`src/rtl/sq_mem_port_arbiter_if.sv`:
```
// Single-request data-memory port between the load/store arbiter and the memory sub-unit.
// The master holds the request and payload stable until mem_ready is sampled high.
interface sq_mem_port_arbiter_if;
  logic        mem_req;
  logic        mem_rnw;
  logic [31:0] mem_addr;
  logic [3:0]  mem_be;
  logic [31:0] mem_wdata;
  logic        mem_ready;

  modport master (
    output mem_req, mem_rnw, mem_addr, mem_be, mem_wdata,
    input  mem_ready
  );

  modport slave (
    input  mem_req, mem_rnw, mem_addr, mem_be, mem_wdata,
    output mem_ready
  );
endinterface

```
`src/rtl/sq_mem_port_arbiter.sv`:
```
// Arbitrates the single data-memory port between load issue and store-queue drain.
// Loads normally win; starvation, a full store queue or a fence drain force stores through.
module sq_mem_port_arbiter #(
  parameter int unsigned STARVE_LIMIT = 8
) (
  input  logic        clk,
  input  logic        rst,
  input  logic        ld_valid,
  input  logic        ld_blocked,
  input  logic [31:0] ld_addr,
  output logic        ld_ack,
  input  logic        sq_valid,
  input  logic        sq_full,
  input  logic        sq_empty,
  input  logic [31:0] sq_addr,
  input  logic [3:0]  sq_be,
  input  logic [31:0] sq_data,
  output logic        sq_pop,
  input  logic        fence_req,
  output logic        fence_done,
  sq_mem_port_arbiter_if.master mem
);

  localparam int unsigned CW = $clog2(STARVE_LIMIT + 1);
  localparam logic [CW-1:0] LIMIT = CW'(STARVE_LIMIT);

  typedef enum logic [1:0] {
    IDLE  = 2'd0,
    DRAIN = 2'd1,
    DONE  = 2'd2
  } state_t;

  state_t        state;
  logic [CW-1:0] starve_cnt;
  logic          slot_free;
  logic          ld_eligible;
  logic          store_urgent;
  logic          grant_st;
  logic          grant_ld;

  assign slot_free    = ~mem.mem_req | mem.mem_ready;
  assign ld_eligible  = ld_valid & ~ld_blocked & (state == IDLE);
  assign store_urgent = sq_full | (starve_cnt == LIMIT) | (state == DRAIN);

  // Grants are combinational so the output stage can refill in the same cycle it drains.
  assign grant_st = rst & slot_free & sq_valid & (store_urgent | ~ld_eligible);
  assign grant_ld = rst & slot_free & ld_eligible & ~grant_st;

  assign sq_pop = grant_st;
  assign ld_ack = grant_ld;

  always_ff @(posedge clk or negedge rst) begin
    // NOTE: the payload registers are reset too, so the port never presents X after reset.
    if (!rst) begin
      mem.mem_req   <= 1'b0;
      mem.mem_rnw   <= 1'b1;
      mem.mem_addr  <= '0;
      mem.mem_be    <= '0;
      mem.mem_wdata <= '0;
      fence_done    <= 1'b0;
      starve_cnt    <= '0;
      state         <= IDLE;
    end else begin
      if (grant_st) begin
        mem.mem_req   <= 1'b1;
        mem.mem_rnw   <= 1'b0;
        mem.mem_addr  <= sq_addr;
        mem.mem_be    <= sq_be;
        mem.mem_wdata <= sq_data;
      end else if (grant_ld) begin
        mem.mem_req   <= 1'b1;
        mem.mem_rnw   <= 1'b1;
        mem.mem_addr  <= ld_addr;
        mem.mem_be    <= 4'hF;
        mem.mem_wdata <= '0;
      end else if (mem.mem_ready) begin
        mem.mem_req   <= 1'b0;
      end

      if (sq_empty || grant_st) begin
        starve_cnt <= '0;
      end else if (grant_ld && sq_valid && starve_cnt != LIMIT) begin
        starve_cnt <= starve_cnt + 1'b1;
      end

      fence_done <= 1'b0;
      unique case (state)
        IDLE: begin
          if (fence_req) state <= DRAIN;
        end
        DRAIN: begin
          // The drain is complete only once the last store has also left the output stage.
          if (sq_empty && !mem.mem_req) begin
            state      <= DONE;
            fence_done <= 1'b1;
          end
        end
        DONE:    state <= IDLE;
        default: state <= IDLE;
      endcase
    end
  end

endmodule

```
`src/flat_wrapper.sv`:
```
// flat-port wrapper written by rule: the top's interface ports become plain ports
module sq_mem_port_arbiter_flat 
#(
  parameter int unsigned STARVE_LIMIT = 8
)
  (clk, rst, ld_valid, ld_blocked, ld_addr, ld_ack, sq_valid, sq_full, sq_empty, sq_addr, sq_be, sq_data, sq_pop, fence_req, fence_done, mem_mem_req, mem_mem_rnw, mem_mem_addr, mem_mem_be, mem_mem_wdata, mem_mem_ready);
  sq_mem_port_arbiter_if mem_i ();
  input  logic clk;
  input  logic rst;
  input  logic ld_valid;
  input  logic ld_blocked;
  input  logic [31:0] ld_addr;
  output logic ld_ack;
  input  logic sq_valid;
  input  logic sq_full;
  input  logic sq_empty;
  input  logic [31:0] sq_addr;
  input  logic [3:0] sq_be;
  input  logic [31:0] sq_data;
  output logic sq_pop;
  input  logic fence_req;
  output logic fence_done;
  output wire logic [$bits(mem_i.mem_req)-1:0] mem_mem_req;
  output wire logic [$bits(mem_i.mem_rnw)-1:0] mem_mem_rnw;
  output wire logic [$bits(mem_i.mem_addr)-1:0] mem_mem_addr;
  output wire logic [$bits(mem_i.mem_be)-1:0] mem_mem_be;
  output wire logic [$bits(mem_i.mem_wdata)-1:0] mem_mem_wdata;
  input wire logic [$bits(mem_i.mem_ready)-1:0] mem_mem_ready;
  assign mem_mem_req = mem_i.mem_req;
  assign mem_mem_rnw = mem_i.mem_rnw;
  assign mem_mem_addr = mem_i.mem_addr;
  assign mem_mem_be = mem_i.mem_be;
  assign mem_mem_wdata = mem_i.mem_wdata;
  assign mem_i.mem_ready = mem_mem_ready;
  sq_mem_port_arbiter #(.STARVE_LIMIT(STARVE_LIMIT)) u_core (.clk(clk), .rst(rst), .ld_valid(ld_valid), .ld_blocked(ld_blocked), .ld_addr(ld_addr), .ld_ack(ld_ack), .sq_valid(sq_valid), .sq_full(sq_full), .sq_empty(sq_empty), .sq_addr(sq_addr), .sq_be(sq_be), .sq_data(sq_data), .sq_pop(sq_pop), .fence_req(fence_req), .fence_done(fence_done), .mem(mem_i));
endmodule
```
`config.mk`:
```
export PLATFORM = asap7
export DESIGN_NAME = sq_mem_port_arbiter_flat
export DESIGN_NICKNAME = d
export VERILOG_FILES = /design/src/rtl/sq_mem_port_arbiter_if.sv /design/src/rtl/sq_mem_port_arbiter.sv /design/src/flat_wrapper.sv
export SDC_FILE = /design/constraint.sdc
export NUM_CORES = 1
export LEC_CHECK = 0
export BUFFER_PORTS_ARGS = -buffer_cell BUFx2_ASAP7_75t_R
export CORE_MARGIN = 1
export CORE_UTILIZATION = 30
export CORNER = TC
export CTS_CLUSTER_DIAMETER = 25
export CTS_CLUSTER_SIZE = 28
export DETAILED_ROUTE_END_ITERATION = 8
export PLACE_DENSITY = 0.6
export REMOVE_ABC_BUFFERS = 1
export SLEW_MARGIN = 20
export SYNTH_ARGS = -nofsm -noshare
export SYNTH_HDL_FRONTEND = slang
export SYNTH_SLANG_ARGS = --single-unit
```
`constraint.sdc`:
```
# times in ps, capacitances in fF
create_clock -name clk -period 815 [get_ports clk]
set_input_delay 244.5 -clock clk [delete_from_list [all_inputs] [get_ports clk]]
set_output_delay 244.5 -clock clk [all_outputs]
set_load 1 [all_outputs]
```
# After elaboration in Yosys (flattened, before gate mapping)
# Index checks and enable logic that the tools add are counted.
[totals]
regBits = 77
inputBits = 109
wordCells = 57
[op_classes]
eq_ne = 5
reduce_logical = 10
n_addsub = 1
mux = 18
bitwise = 15
[op_table]
columns = ["operator", "n"]
rows = [
  ["two-way mux 32 bit", 4],
  ["two-way mux 4 bit", 4],
  ["bitwise AND 1 bit", 7],
  ["two-way mux 1 bit", 7],
  ["adder 4 x 1 -> 4 bit (second input constant)", 1],
  ["equality test 4 bit (second input constant)", 1],
  ["two-way mux 2 bit", 2],
  ["!= test 2 bit (second input constant)", 2],
  ["!= test 4 bit (second input constant)", 1],
  ["NOT 1 bit", 4],
  ["OR 1 bit", 4],
  ["case mux 2 bit (2 select lines)", 1],
  ["nonzero test 2 bit", 2],
  ["logical AND 1 bit", 3],
  ["nonzero test 3 bit", 1],
  ["equality test 2 x 1 -> 1 bit (second input constant)", 1],
  ["logical NOT 2 bit", 1],
  ["AND reduction 2 bit", 1],
  ["logical NOT 1 bit", 1],
  ["logical OR 1 bit", 1],
]

# Logic depth before layout (Yosys ltp)
[logic_depth]
word_depth = 12
depth_mapped = 6
mapped_depth_nobuf = 4

# Least setup slack after synthesis
# OpenSTA, ideal clock, no wires.
[synth_path]
path_type = "in2out"
start = "input port sq_valid"
end = "output port ld_ack"
arrival_time_ps = 371.0
stages = 5
slack_ps = 199.5
n_path_buf = 2
t_required_ps = 570.5
path_cell_list = "OA211x2 BUFx6f INVx4 OA211x2 BUFx6f"
[synth_via]
elab_chain_cells = 4
[synth_rtl]
columns = ["item", "line", "rtl"]
rows = [
  ["start: declaration", "flat_wrapper.sv:14", "input logic sq_valid;"],
  ["bitwise AND 1 bit (2 in series)", "sq_mem_port_arbiter.sv:46", "assign grant_st = rst & slot_free & sq_valid & (store_urgent | ~ld_eligible);"],
  ["NOT 1 bit", "sq_mem_port_arbiter.sv:47", "assign grant_ld = rst & slot_free & ld_eligible & ~grant_st;"],
  ["bitwise AND 1 bit", "sq_mem_port_arbiter.sv:47", ""],
  ["end: declaration", "flat_wrapper.sv:13", "output logic ld_ack;"],
]
# Every way passes these cells.

# Final worst setup path
[layout_path]
start = "input port rst"
end = "output port ld_ack"
[layout_via]
elab_chain_cells = 5
word_cells_on_any_way = 6
classes_between = "bitwise (6)"
[layout_rtl]
columns = ["item", "line", "rtl"]
rows = [
  ["start: declaration", "flat_wrapper.sv:9", "input logic rst;"],
  ["bitwise AND 1 bit *", "sq_mem_port_arbiter.sv:46, sq_mem_port_arbiter.sv:47", ""],
  ["bitwise AND 1 bit (2 in series)", "sq_mem_port_arbiter.sv:46", ""],
  ["NOT 1 bit", "sq_mem_port_arbiter.sv:47", ""],
  ["bitwise AND 1 bit *", "sq_mem_port_arbiter.sv:47", ""],
]
# Every way passes the cells marked *; elsewhere a longest branch is shown, timed or not.

==> out/metrics.cfg <==
[layout]
seq_area_um2 = 29.2
layout-drive-gt1-share = 0.462
syn2layout_area_growth_pct = 40.0
fillers = 775
n_antenna_cell = 0
multiInputGateArea_um2 = 13.4
layout_common_cells = BUFx2, INVx1, DFFASRHQNx1, TIEHIx1
nets = 638
layout_commonest_cell = BUFx2

[synthesis]
synth_seq_area_share = 0.606
syn_inst = 279
yosys.area_share.simple = 0.0351
synth.yosys.warnings = 1
synth_comb_area_leader = compound AO/OA/AOI/OAI gates
syn-cell-area_um2 = 48.2
yosysTopAreaCell = DFFASRHQNx1
syn_avg_cell_area_um2 = 0.173
yosysTopAreaCellShare = 0.606
synth-seq-cells = 77
synth_fa_ha_area_frac = 0
synth_area_leaders = DFFASRHQNx1, AO222x2, AO32x1
synth_compound_area_frac = 0.237
yosys.area_share.xor_xnor = 0.00665
ys_types = 28

[global_route]
track_usage = 0.0711
grt_pass1_vias = 3806
grt_max_degree = 78
grt_pass1_wl_um = 1940
grt_overflow = 0

[worst_setup_path]
worst_ep_arrival_time_ps = 417
crit_chain = BUFx2 > OA211x2 > INVx4 > OA211x2 > BUFx2
cp.required_ps = 571
slowest_delay_ps = 74
crit_fanout = 37
worstSetupPathType = in -> out
cp-start-kind = primary input
crit_slowest_cell = OA211x2
endpoint_kind = primary output

[detailed_routing]
wl_m3_um = 496
drt-m2-wl_um = 481
wl_per_cell_um = 1.99
dr.pass1.iters = 4
vias_per_cell = 6.30
drtAntennaViolNets = 0
drc = 0
wl_m4_um = 179
initialDrtViolationCount = 125
wirelength_um = 1250
via_count = 3936

[power_and_ir_drop]
p_int_w = 0.000203
ir_drop_mv = 0.788
p_sw_frac = 0.304
p_seq_frac = 0.445
pwr-share-clk = 0.232
switchingPower_w = 0.0000884
p_leak_nw = 40.2
power_density_mw_per_mm2 = 4310
combPwrFrac = 0.323

[sta]
holdWs_ps = 59.1
worst_slew_pin_slew_ps = 235
rsz0062_at_grt = false
setup_viol = 0
finClkSkew_ps = 4.49
timing.final.crit_share = 0.812
hold_viol = 0
postLayoutSetupSlackWorst_ps = 154
max_slew_margin = 0.267
max_freq_mhz = 1510
final.min_clock_period_ps = 661
slew_viol_final = 0
tns_ps = 0

[place]
dpl.hpwl_um = 913
dp_slack_ps = 153
gp_congestion = 0.564
io_buffers = 181

[cts]
clock_path_buffers = 2
cts-root-buf = BUFx4
post_cts_resize_count = 0
cts_hold_buf = 0
numCtsBuffers = 9
cts.clk_slew.worst_paths_ps = 22
cts_setup_buffers = 0
clock_latency_ps = 63
htree_levels = 3
cts_tree = built
clock-sinks = 77

[flow_run]
max-cap-violations = 0

[floorplanning]
die_w_um = 14.7
die_area_um2 = 215
die_h_um = 14.7
core_area_um2 = 157
ios = 182
rows = 46
start_util = 0.307

[status]
status = finished clean

[hold_path]
min-delay-path-class = reg -> reg

[critical path, delay by kind of cell]
| kind | cells | cell delay [ps] |
|---|---|---|
| compound gates | 2 | 111 |
| buf+inv | 3 | 58 |
[flip-flops by register name, summed over array words and instances, names as in the netlist]
register,count
u_core.fence_done,1
u_core.starve_cnt,4
u_core.mem.mem_addr,32
u_core.mem.mem_req,1
u_core.mem.mem_rnw,1
u_core.mem.mem_wdata,32
u_core.state,2
u_core.mem.mem_be,4
[routing by layer]
metal / global-route usage / vias up / share of wire
M1: - / 1423 / -
M2: 0.165 / 2117 / 0.39
M3: 0.116 / 311 / 0.40
M4: 0.0408 / 85 / 0.14
M5: 0.0345 / 0 / 0.070
M6: 0 / 0 / 0
M7: 0 / - / 0
[logic make-up after synthesis]
kind of cell           Yosys count
AO/OA/AOI/OAI                   80
XOR/XNOR                         2
buffers and inverters          104
flip-flops                      77
other                            1
AND/OR/NAND/NOR                 15
[cell type report]
type,count,share of cell area
clock buffer,14,0.0220
tap,92,0.0398
timing repair buffer,185,0.202
clock inverter,1,0.00108
sequential,77,0.433
multi-input combinational,97,0.199
tie,77,0.0499
inverter,82,0.0538
[synthesized netlist by cell type]
| cell type | instances |
|---|---|
| OA211x2 | 3 |
| OR3x1 | 1 |
| DFFASRHQNx1 | 77 |
| AOI211x1 | 1 |
| TIEHIx1 | 1 |
| NAND2x1 | 2 |
| INVx4 | 1 |
| BUFx6f | 4 |
| AND4x2 | 3 |
| XOR2x2 | 1 |
| NOR2x1 | 2 |
| INVx1 | 81 |
| OAI21x1 | 2 |
| XNOR2x2 | 1 |
| AND5x1 | 2 |
| NOR3x1 | 2 |
| AND2x2 | 1 |
| BUFx3 | 1 |
| BUFx2 | 17 |
| AO32x1 | 32 |
| OA31x2 | 1 |
| NAND3x1 | 1 |
| AND3x2 | 1 |
| AOI21x1 | 2 |
| AO21x1 | 1 |
| OA21x2 | 2 |
| AO222x2 | 32 |
| AOI22x1 | 4 |
[power groups by stage]
stage / sequential [W] / combinational [W] / clock, W
2_1_floorplan: 0.000131 / 0.0000515 / 0
3_3_place_gp: 0.000132 / 0.0000940 / 0
3_5_place_dp: 0.000132 / 0.0000943 / 0
4_1_cts: 0.000130 / 0.0000948 / 0.0000695
5_1_grt: 0.000131 / 0.0000997 / 0.0000728
6_report: 0.000130 / 0.0000941 / 0.0000675
[per-stage QoR]
stage | instance area (um^2) | power (W) | instances | utilization
4_1_cts | 67.5 | 0.000294 | 625 | 0.430
3_3_place_gp | 65.9 | 0.000226 | 610 | 0.420
5_1_grt | 67.5 | 0.000303 | 625 | 0.430
2_1_floorplan | 49.6 | 0.000183 | 333 | -
6_report | 67.5 | 0.000291 | 625 | 0.430
3_5_place_dp | 65.9 | 0.000226 | 610 | 0.420
[final timing paths]
| path | from | to | slack, ps | cells past startpoint |
|---|---|---|---|---|
| max reg2reg | u_core.state[1] | u_core.mem.mem_wdata[6] | 430 | 5 |
| max | rst | ld_ack | 154 | 5 |
| min reg2reg | u_core.mem.mem_be[3] | u_core.mem.mem_be[3] | 59 | 1 |
| max in group asynchronous | rst | u_core.mem.mem_rnw | 528 | 2 |
| min | u_core.mem.mem_be[3] | u_core.mem.mem_be[3] | 59 | 1 |
| min in group asynchronous | rst | u_core.mem.mem_addr[8] | 213 | 2 |
Note: power is estimated with default switching activity, not from simulation.
